$ cat config.mk
export PLATFORM = asap7
export DESIGN_NAME = mux_rr_sel_ctrl_flat
export DESIGN_NICKNAME = d
export VERILOG_FILES = /design/src/rtl/mux_rr_sel_ctrl_if.sv /design/src/rtl/mux_rr_sel_ctrl.sv /design/src/flat_wrapper.sv
export SDC_FILE = /design/constraint.sdc
export NUM_CORES = 1
export LEC_CHECK = 0
export BUFFER_PORTS_ARGS = -buffer_cell BUFx3_ASAP7_75t_R
export CAP_MARGIN = 10
export CORE_MARGIN = 2
export CORE_UTILIZATION = 55
export CORNER = WC
export DETAILED_ROUTE_END_ITERATION = 16
export PLACE_DENSITY = 0.78
export SETUP_SLACK_MARGIN = 15.0
export SYNTH_ARGS = -nofsm -noshare
export SYNTH_HDL_FRONTEND = slang
export SYNTH_SLANG_ARGS = --single-unit
$ cat constraint.sdc
# times in ps, capacitances in fF
create_clock -name clk -period 800 [get_ports clk]
set_clock_uncertainty 10 [all_clocks]
set_input_delay 40 -clock clk [delete_from_list [all_inputs] [get_ports clk]]
set_output_delay 40 -clock clk [all_outputs]
set_load 2 [all_outputs]
$ cat src/rtl/mux_rr_sel_ctrl_if.sv
// Request/select bundle between the round-robin select controller and its requesters.
// The slave side is the controller; the master side drives requests and observes the grant.
interface mux_rr_sel_ctrl_if;
  logic [3:0] req;
  logic [1:0] sel;
  logic [3:0] gnt;
  logic       busy;
  logic       out_valid;

  modport slave  (input  req, output sel, output gnt, output busy, output out_valid);
  modport master (output req, input  sel, input  gnt, input  busy, input  out_valid);
endinterface

$ cat src/rtl/mux_rr_sel_ctrl.sv
// Round-robin select controller for a downstream 4:1 registered mux.
// It grants one source for at most HOLD_CYCLES cycles, then rotates priority past the last winner.
module mux_rr_sel_ctrl #(
  parameter int HOLD_CYCLES = 4
) (
  input  logic               clk,
  input  logic               reset,
  mux_rr_sel_ctrl_if.slave   bus
);

  typedef enum logic {S_IDLE, S_GRANT} state_t;

  state_t     r_state;
  logic [1:0] r_lp;
  logic [3:0] r_cnt;
  logic [1:0] r_sel;
  logic [3:0] r_gnt;
  logic       r_busy;
  logic       r_out_valid;

  logic       w_any;
  logic [1:0] w_win;
  logic       w_release;

  // Scan lp+4 down to lp+1 so that the nearest requester after lp is the one kept.
  function automatic logic [1:0] rr_pick(input logic [3:0] rq, input logic [1:0] lp);
    logic [1:0] idx;
    rr_pick = lp;
    for (int k = 4; k >= 1; k--) begin
      idx = lp + 2'(k);
      if (rq[idx]) rr_pick = idx;
    end
  endfunction

  always_comb begin
    w_any     = |bus.req;
    w_win     = rr_pick(bus.req, r_lp);
    w_release = (!bus.req[r_sel]) || (r_cnt == 4'(HOLD_CYCLES));
  end

  always_ff @(posedge clk) begin
    if (reset) begin
      r_state     <= S_IDLE;
      r_lp        <= 2'b11;
      r_cnt       <= 4'd0;
      r_sel       <= 2'b00;
      r_gnt       <= 4'b0000;
      r_busy      <= 1'b0;
      r_out_valid <= 1'b0;
    end else begin
      r_out_valid <= r_busy;
      if (r_state == S_GRANT && !w_release) begin
        r_cnt <= r_cnt + 4'd1;
      end else if (w_any) begin
        // Entry from IDLE and release with pending requests share the same back-to-back grant.
        r_state <= S_GRANT;
        r_lp    <= w_win;
        r_sel   <= w_win;
        r_gnt   <= 4'b0001 << w_win;
        r_busy  <= 1'b1;
        r_cnt   <= 4'd1;
      end else begin
        r_state <= S_IDLE;
        r_gnt   <= 4'b0000;
        r_busy  <= 1'b0;
        r_cnt   <= 4'd0;
      end
    end
  end

  assign bus.sel       = r_sel;
  assign bus.gnt       = r_gnt;
  assign bus.busy      = r_busy;
  assign bus.out_valid = r_out_valid;

endmodule

$ cat src/flat_wrapper.sv
// flat-port wrapper written by rule: the top's interface ports become plain ports
module mux_rr_sel_ctrl_flat 
#(
  parameter int HOLD_CYCLES = 4
)
  (clk, reset, bus_req, bus_sel, bus_gnt, bus_busy, bus_out_valid);
  mux_rr_sel_ctrl_if bus_i ();
  input  logic clk;
  input  logic reset;
  input wire logic [$bits(bus_i.req)-1:0] bus_req;
  output wire logic [$bits(bus_i.sel)-1:0] bus_sel;
  output wire logic [$bits(bus_i.gnt)-1:0] bus_gnt;
  output wire logic [$bits(bus_i.busy)-1:0] bus_busy;
  output wire logic [$bits(bus_i.out_valid)-1:0] bus_out_valid;
  assign bus_i.req = bus_req;
  assign bus_sel = bus_i.sel;
  assign bus_gnt = bus_i.gnt;
  assign bus_busy = bus_i.busy;
  assign bus_out_valid = bus_i.out_valid;
  mux_rr_sel_ctrl #(.HOLD_CYCLES(HOLD_CYCLES)) u_core (.clk(clk), .reset(reset), .bus(bus_i));
endmodule
==> impl_metrics.toml, run 1 <==
[hold_path]
hp-class = "in2reg"
min_delay_path_depth = 3

[layout]
fin_util_pct = 70.5
syn2layout_area_growth_pct = 16.1
finalInstanceArea_um2 = 12.2
drive_above_1_share_pct = 34.0
nets = 105
antennaDiodeCount = 0
multi_input_area_um2 = 5.06
final_common_cell = "INVx1"
layout_common_cells = "INVx1 (15), DFFHQNx1 (14), BUFx3 (13), AO21x1 (7), AND2x2 (6)"
seq_area_um2 = 4.08
fillers = 102

[flow_run]
max_cap_violations = 0

[setup_path]
r2r_cells = 5
cp_top_family = "simple AND/OR/NAND/NOR gates"
cp.required_ps = 832
cpPeakStageDelay_ps = 110
cp.arrival_ps = 441
critPathLaunchType = "flop"
end_kind = "flop"
critPathBufInv = 1
path_max_fanout = 11
path_class = "reg2reg"
critical_path.cell_chain = "NAND2x1 -> OA211x2 -> OR4x1 -> INVx1 -> AO32x1"
cp_slowest_cell = "OR4x1"
crit_cells = 5

[detailed_routing]
wl_m2_um = 73
drc = 0
ant_nets = 0
dr.pass1.iters = 2
wl_um = 186
wl_per_cell_um = 1.46
vias = 714
dr_wl_m4_um = 17
wl_m3_um = 85
drtIter0Drc = 37
viasPerCell = 5.62

[synth]
syn_inst = 87
yosysUniqueCellTypes = 23
ys_warn_count = 1
syn_area_per_cell_um2 = 0.121
ys_seq_area_share_pct = 38.9
syn-num-nets = 93
synth_seq_cells = 14
syn-cell-area_um2 = 10.5

[global_route]
grt_pass1_wl_um = 305
grt_max_degree = 12
use_m3_pct = 6.99
m4_usage_pct = 1.73
first_global_vias = 686
grt_overflow_total = 0
grt_usage_pct = 3.58
use_m2_pct = 6.84
gr-max-usage-layer = "M3"

[die]
io_pins = 14
fp-row-count = 15
core-area_um2 = 17.3
start_util_pct = 60.8
die_area_um2 = 70.0
die_x_um = 8.37
die_h_um = 8.37

[sta]
tns_ps = 0
setup_viol = 0
hold_viol = 0
drv_slew = 0
rsz0062_at_grt = "false"
min_period_ps = 410
worst_pin_slew_ps = 142
min_period_over_period_pct = 51.2
max_clock_freq_ghz = 2.44
slew_headroom_pct = 55.7

[placed_design]
dpl_cell_area_um2 = 11.9
io_buffers = 13
gp_congestion = 0.494
hpwl_um = 152

[power]
leakage_nw = 140
power_density_nw_per_um2 = 3450
vdd.ir_drop.worst_v = 0.000839

[clock_network]
cts_resized = 0
htreeDepth = 1
cts.sinks = 14
cts_buffers = 3
cts-root-buf = "BUFx2"
clock_latency_ps = 61
path_clk_slew_ps = 35
cts_tree = "built"
clock_path_buffers = 2

[status]
status = "finished, final reports clean"
worst register-to-register path, stage by stage (launching register included):
cell and delay, ps:
DFFHQNx1 105, NAND2x1 21, OA211x2 53, OR4x1 110, INVx1 48, AO32x1 44
synthesized netlist by cell type:
cell type	count	area share, %
AND2x4	1	1.4
OR3x1	4	3.3
BUFx2	4	2.8
NAND3x1	2	3.1
OR4x1	2	1.9
AND2x2	6	5.0
AOI21x1	1	1.1
OAI21x1	1	1.1
BUFx3	2	1.7
OA211x2	3	3.3
NAND2x1	5	4.2
INVx4	1	0.83
INVx1	15	6.3
AND4x1	1	0.97
AO21x1	7	5.8
DFFHQNx1	14	39
AND3x1	4	3.3
XOR2x2	2	3.1
OA21x2	2	1.9
BUFx6f	1	1.4
OR2x2	1	0.83
NOR2x1	4	3.3
AO32x1	4	4.4
registers in the layout (all words and copies together), names as in the netlist:
| name | flops |
|---|---|
| u_core.bus.gnt | 4 |
| u_core.r_cnt | 4 |
| u_core.bus.sel | 2 |
| u_core.r_lp | 2 |
| u_core.bus.busy | 1 |
| u_core.bus.out_valid | 1 |
cells by family after synthesis:
family          synth area share (%)
flops                           38.9
xor+xnor                        3.06
buf+inv                         12.9
simple gates                    27.4
compound gates                  17.8
final cells by class:
type | count | area share [%]
Tap cell | 30 | 7.18
Timing Repair Buffer | 14 | 9.93
Sequential cell | 14 | 33.5
Multi-Input combinational cell | 50 | 41.5
Clock buffer | 3 | 1.79
Inverter | 16 | 6.10
repair_timing:
action	CTS	global route
setup buffers	0	0
hold endpoints to repair	1	0
hold buffers	1	0
final timing paths:
check,slack [ps],startpoint,to
worst min-delay path,7,reset,u_core.bus.out_valid$_SDFF_PP0_
worst min register to register,76,u_core.bus.busy$_SDFFE_PP0N_,u_core.bus.out_valid$_SDFF_PP0_
worst max-delay path,390,u_core.bus.sel[0]$_SDFFE_PP0P_,u_core.bus.gnt[3]$_SDFFE_PP0N_
worst max register to register,390,u_core.bus.sel[0]$_SDFFE_PP0P_,u_core.bus.gnt[3]$_SDFFE_PP0N_
through the flow:
step / instances / setup WS (ps) / total power, mW / hold WS, ps
2_1_floorplan: 87 / 411 / 0.0326 / 22.8
3_3_place_gp: 123 / 399 / 0.0347 / 55.9
3_5_place_dp: 123 / 394 / 0.0349 / 56.2
4_1_cts: 127 / 391 / 0.0422 / 6.71
5_1_grt: 127 / 378 / 0.0434 / 5.11
6_report: 127 / 390 / 0.0420 / 7.11
where the power goes:
part | total, mW | switching [mW] | internal, mW
clock | 0.00769 | 0.00468 | 0.00301
combinational | 0.0135 | 0.00621 | 0.00720
sequential | 0.0208 | 0.00185 | 0.0189
layer usage:
layer  share of wire, %  up-vias
M7                    0        -
M4                  9.1        9
M3                   46       39
M1                    -      303
M6                    0        0
M2                   39      363
M5                  4.8        0
No activity file was read; power rests on OpenSTA's default activity.
==> run 2: changes to the inputs <==
--- a/config.mk
+++ b/config.mk
@@ -5,13 +5,14 @@
 export SDC_FILE = /design/constraint.sdc
 export NUM_CORES = 1
 export LEC_CHECK = 0
+export ABC_AREA = 1
 export BUFFER_PORTS_ARGS = -buffer_cell BUFx3_ASAP7_75t_R
 export CAP_MARGIN = 10
 export CORE_MARGIN = 2
 export CORE_UTILIZATION = 55
 export CORNER = WC
 export DETAILED_ROUTE_END_ITERATION = 16
-export PLACE_DENSITY = 0.78
+export PLACE_DENSITY = 0.76
 export SETUP_SLACK_MARGIN = 15.0
 export SYNTH_ARGS = -nofsm -noshare
 export SYNTH_HDL_FRONTEND = slang
==> constraint.sdc (replaced) <==
# times in ps, capacitances in fF
create_clock -name clk -period 413 [get_ports clk]
set_clock_uncertainty 10 [all_clocks]
set_input_delay 20.65 -clock clk [delete_from_list [all_inputs] [get_ports clk]]
set_output_delay 20.65 -clock clk [all_outputs]
set_load 2 [all_outputs]
==> run 2 against run 1 <==
  * Largest cell class unchanged
  * Clock power rose to 2.6 times the previous value
  * Final cell count grew 31%
  * Routed wire length grew 25%
  * Count of clock-buffer cells in the layout rose by 1
  * Register-to-register slack got worse by 360 ps
  * Utilization up 2.5 points
==> impl_metrics.toml, run 2 <==
[placed_design]
hpwl_um = 194
io_buffers = 13
gp_congestion = 0.499
dp_worst_setup_slack_ps = 27.4
placed_cells = 158

[synth]
synthSimpleGateAreaFrac_pct = 31.8
synth_seq_cells = 14
ys_warn_count = 1
ys_seq_area_share_pct = 29.7
synth_xor_area_share_pct = 4.67
yosysUniqueCellTypes = 25
synth_commonest_cells = "INVx1 (15), DFFHQNx1 (14), NOR2x1 (13), NAND2x1 (12), OAI21x1 (12)"
syn_area_per_cell_um2 = 0.124
syn-cell-area_um2 = 13.7
yosysMostFrequentCell = "INVx1"
syn-num-nets = 117
synth_top_area_cell = "DFFHQNx1"
synth.top_cell.area_share_pct = 29.7
syn_inst = 111
synth_comb_area_leader = "simple AND/OR/NAND/NOR gates"
synthTopCellsByArea = "DFFHQNx1 (30%), OAI21x1 (10%), NOR2x1 (8.3%)"
synthFlopType = "DFFHQNx1"
synth-adder-area-share_pct = 0
synth_compound_area_share_pct = 23.4
synthArstFlopShare_pct = 0

[clock_network]
clock_latency_ps = 64
path_clk_slew_ps = 42
cts.sinks = 14
cts_resized = 0
cts_tree = "built"
cts-root-buf = "BUFx2"
clock_path_buffers = 2
htreeDepth = 1
cts_buffers = 3

[power]
vdd.ir_drop.worst_v = 0.00570
total_power_mw = 0.230
power_density_nw_per_um2 = 13900
leakage_nw = 183

[detailed_routing]
dr_wl_m4_um = 18
wl_m2_um = 91
drtIter0Drc = 10
wl_per_cell_um = 1.40
wl_m3_um = 110
drc = 0
vias = 939
dr.pass1.iters = 3
ant_nets = 0
wl_um = 233
viasPerCell = 5.62

[global_route]
grt_usage_pct = 3.91
grt_max_degree = 11
first_global_vias = 933
grt_overflow_total = 0
grt_pass1_wl_um = 404

[layout]
antennaDiodeCount = 0
drive_above_1_share_pct = 32.3
syn2layout_area_growth_pct = 20.0
fillers = 131
final_common_cell = "INVx1"
layout_common_cells = "INVx1 (15), DFFHQNx1 (14), NOR2x1 (13), BUFx3 (13)"
final_cells = 167
nets = 140
fin_util_pct = 73.0

[sta]
drv_slew = 0
min_period_over_period_pct = 93.0
rsz0062_at_grt = "false"
tns_ps = 0
setup_viol = 0
slew_headroom_pct = 76.2
postLayoutSetupSlackWorst_ps = 29.1
max_clock_freq_ghz = 2.60
worst_pin_slew_ps = 76.2
hold_viol = 0
min_period_ps = 384

[setup_path]
path_class = "reg2reg"
ff2ff_setup_slack_ps = 29
worstReg2RegEnd = "u_core.bus.gnt[1]$_SDFFE_PP0N_"
path_max_fanout = 10
rr_startpoint = "u_core.r_lp[0]$_SDFFE_PP1P_"
r2r_cells = 9
critPathLaunchType = "flop"
cp.required_ps = 447
cp.arrival_ps = 418
end_kind = "flop"

[die]
die_area_um2 = 80.9
die_h_um = 9.00
core-area_um2 = 22.6
fp-row-count = 17
die_x_um = 9.00
start_util_pct = 60.9
io_pins = 14

[hold_path]
min_delay_path_depth = 5
hp-class = "in2reg"
worstHoldStart = "reset"
hold_end = "u_core.r_lp[0]$_SDFFE_PP1P_"

[status]
status = "finished, final reports clean"

[flow_run]
max_cap_violations = 0
==> run 2: power breakdown <==
part	internal [mW]	leakage [nW]	switching, mW
Combinational	0.0628	139	0.0909
Sequential	0.0500	39.5	0.00551
Clock	0.00924	4.71	0.0109
==> run 2: metrics by stage <==
step	hold WS, ps	cell area, um^2
6_report	27.6	16.5
3_5_place_dp	36.1	15.7
5_1_grt	24.5	16.5
4_1_cts	25.9	16.3
3_3_place_gp	36.6	15.7
2_1_floorplan	38.8	13.7
==> run 2: per-layer routing <==
layer | track usage [%] | part of all wire (%) | up-vias
M2 | 7.71 | 39 | 485
M3 | 7.97 | 47 | 43
M7 | 0 | 0 | -
M6 | 0 | 0 | 0
M5 | 1.52 | 5.2 | 0
M1 | - | - | 398
M4 | 1.81 | 7.7 | 13
==> run 2: cell type report <==
class,count,area [um^2],area share [%]
Timing Repair Buffer,21,1.87,11.3
Clock buffer,4,0.335,2.04
Multi-Input combinational cell,74,8.22,49.9
Inverter,20,0.977,5.93
Sequential cell,14,4.08,24.8
Tap cell,34,0.991,6.02
==> run 2: cells by family (layout without fill, tap and decap cells) <==
group,Yosys count,after routing
xor+xnor,4,4
buf+inv,23,45
simple gates,43,43
compound gates,27,27
flops,14,14
==> run 2: timing repair <==
action | in CTS | in global routing
setup buffers | 0 | 2
endpoints found under the setup margin | 0 | 2
endpoints found under the hold margin | 5 | 0
hold buffers | 3 | 0
==> run 2: how the worst max path moves through the flow <==
stage / startpoint / end / slack [ps] / cells past startpoint
2_1_floorplan: u_core.r_lp[0]$_SDFFE_PP1P_ / u_core.bus.gnt[3]$_SDFFE_PP0N_ / 39 / 8
3_3_place_gp: u_core.r_lp[0]$_SDFFE_PP1P_ / u_core.bus.gnt[3]$_SDFFE_PP0N_ / 33 / 8
3_5_place_dp: u_core.r_lp[0]$_SDFFE_PP1P_ / u_core.bus.gnt[3]$_SDFFE_PP0N_ / 27 / 8
4_1_cts: u_core.r_lp[0]$_SDFFE_PP1P_ / u_core.bus.gnt[1]$_SDFFE_PP0N_ / 23 / 8
5_1_grt: u_core.r_lp[0]$_SDFFE_PP1P_ / u_core.bus.gnt[1]$_SDFFE_PP0N_ / 17 / 9
6_report: u_core.r_lp[0]$_SDFFE_PP1P_ / u_core.bus.gnt[1]$_SDFFE_PP0N_ / 29 / 9
==> run 2: critical path, stage by stage (launching register included) <==
cell and delay [ps]:
DFFHQNx1 86, BUFx6f 42, INVx4 20, AND2x2 38, NOR2x1 24, OAI21x1 40
INVx2 19, AOI21x1 27, NOR2x1 33, OAI21x1 22
==> run 3: changes to the inputs <==
--- a/config.mk
+++ b/config.mk
@@ -5,11 +5,11 @@
 export SDC_FILE = /design/constraint.sdc
 export NUM_CORES = 1
 export LEC_CHECK = 0
-export ABC_AREA = 1
+export ABC_AREA = 0
 export BUFFER_PORTS_ARGS = -buffer_cell BUFx3_ASAP7_75t_R
 export CAP_MARGIN = 10
 export CORE_MARGIN = 2
-export CORE_UTILIZATION = 55
+export CORE_UTILIZATION = 54
 export CORNER = WC
 export DETAILED_ROUTE_END_ITERATION = 16
 export PLACE_DENSITY = 0.76
==> run 3 against run 2 <==
  * Final cell count fell by 22%
  * Maximum frequency increased by 1.0%
  * Combinational power is 82% lower
  * Sequential power down 28%
  * Utilization shrank 1.7 points
  * Final area down 24%
  * Die area shrank 13%
==> impl_metrics.toml, run 3 (synthesis results as in run 1) <==
[setup_path]
cp.arrival_ps = 411
cp.required_ps = 444
critPathLaunchType = "flop"
end_kind = "flop"
r2r_cells = 6
path_class = "reg2reg"
ff2ff_setup_slack_ps = 33
path_max_fanout = 11
worstReg2RegEnd = "u_core.bus.sel[1]$_SDFFE_PP0P_"
rr_startpoint = "u_core.bus.sel[0]$_SDFFE_PP0P_"

[power]
internal-power_mw = 0.0575
swShare_pct = 30.1
leakage_nw = 145
total_power_mw = 0.0825
power_density_nw_per_um2 = 6610
combinationalPowerShare_pct = 33.2
vdd.ir_drop.worst_v = 0.00178
p_sw_mw = 0.0249
power_frac_clock_pct = 18.2
pwr-share-seq_pct = 48.6

[sta]
slew_headroom_pct = 61.4
drv_slew = 0
worst_pin_slew_ps = 124
min_period_over_period_pct = 92.0
setup_viol = 0
min_period_ps = 380
rsz0062_at_grt = "false"
hold_slack_ps = 6.72
tns_ps = 0
max_clock_freq_ghz = 2.63
hold_viol = 0

[hold_path]
hp-class = "in2reg"
worstHoldStart = "reset"
min_delay_path_depth = 3
hold_end = "u_core.r_lp[1]$_SDFFE_PP1P_"

[clock_network]
clock_path_buffers = 2
cts-root-buf = "BUFx2"
htreeDepth = 1
cts_buffers = 3
cts_resized = 0
cts_setup_buffers = 0
clock_latency_ps = 61
cts_tree = "built"
path_clk_slew_ps = 36
cts.sinks = 14

[global_route]
grt_pass1_wl_um = 302
grt_usage_pct = 3.37
first_global_vias = 687
grt_overflow_total = 0
grt_max_degree = 12

[layout]
fillers = 90
antennaDiodeCount = 0
nets = 108
layout_common_cells = "INVx1 (15), DFFHQNx1 (14), BUFx3 (13), AO21x1 (7)"
final_common_cell = "INVx1"
syn2layout_area_growth_pct = 18.9
multi_input_area_um2 = 5.06
drive_above_1_share_pct = 36.0
final_cells = 130
seq_area_um2 = 4.08

[detailed_routing]
ant_nets = 0
vias = 737
wl_per_cell_um = 1.39
dr.pass1.iters = 3
viasPerCell = 5.67
drc = 0
drtIter0Drc = 8
wl_um = 181

[placed_design]
io_buffers = 13
hpwl_um = 149
placed_cells = 125
gp_congestion = 0.497

[die]
core-area_um2 = 17.5
io_pins = 14
die_area_um2 = 70.7
die_x_um = 8.41
start_util_pct = 60.0
fp-row-count = 15
die_h_um = 8.41

[status]
status = "finished, final reports clean"

[flow_run]
max_cap_violations = 0
-- run 3: stage by stage --
stage | utilization, % | instance area [um^2] | setup WS (ps)
5_1_grt | 71.3 | 12.5 | 19.2
2_1_floorplan | - | 10.5 | 24.4
3_5_place_dp | 69.3 | 12.1 | 37.4
3_3_place_gp | 69.3 | 12.1 | 43.2
6_report | 71.3 | 12.5 | 33.0
4_1_cts | 71.3 | 12.5 | 34.2
-- run 3: final cells by class --
cell class	instances	share of cell area, %
multi-input cells	50	40.5
flip-flops and latches	14	32.7
repair buffers	17	12.0
well taps	30	7.01
inverters	16	5.96
clock buffers	3	1.75
-- run 3: what timing repair did --
action,4_1_cts,5_1_grt
endpoints found under the setup margin,0,0
hold endpoints to repair,4,0
hold buffers,2,0
-- run 3: critical path: stages, from the launching register on --
cell	delay, ps
DFFHQNx1	105
NAND2x1	20
OA211x2	53
OR4x1	65
BUFx6f	38
NAND3x1	25
AND3x1	43
-- run 3: metal layers --
| metal | global-route usage [%] | vias to the layer above | wire (um) |
|---|---|---|---|
| M1 | - | 309 | - |
| M2 | 6.54 | 384 | 67 |
| M3 | 6.55 | 34 | 87 |
| M4 | 1.95 | 10 | 18 |
| M5 | 1.44 | 0 | 7 |
| M6 | 0 | 0 | 0 |
| M7 | 0 | - | 0 |
-- run 3: worst max-delay path by stage --
| stage | from | to | slack [ps] |
|---|---|---|---|
| 4_1_cts | u_core.bus.sel[0]$_SDFFE_PP0P_ | u_core.bus.sel[1]$_SDFFE_PP0P_ | 34 |
| 3_3_place_gp | u_core.bus.sel[0]$_SDFFE_PP0P_ | u_core.bus.gnt[1]$_SDFFE_PP0N_ | 43 |
| 5_1_grt | u_core.bus.sel[0]$_SDFFE_PP0P_ | u_core.bus.sel[1]$_SDFFE_PP0P_ | 19 |
| 6_report | u_core.bus.sel[0]$_SDFFE_PP0P_ | u_core.bus.sel[1]$_SDFFE_PP0P_ | 33 |
| 2_1_floorplan | u_core.bus.sel[0]$_SDFFE_PP0P_ | u_core.bus.gnt[3]$_SDFFE_PP0N_ | 24 |
| 3_5_place_dp | u_core.bus.sel[0]$_SDFFE_PP0P_ | u_core.bus.sel[1]$_SDFFE_PP0P_ | 37 |
-- run 3: power groups by stage --
stage	clock [mW]	combinational [mW]	sequential, mW
finish	0.0150	0.0273	0.0401
global route	0.0165	0.0286	0.0403
CTS	0.0152	0.0276	0.0401
detailed placement	0	0.0272	0.0413
global placement	0	0.0270	0.0412
floorplan	0	0.0229	0.0402
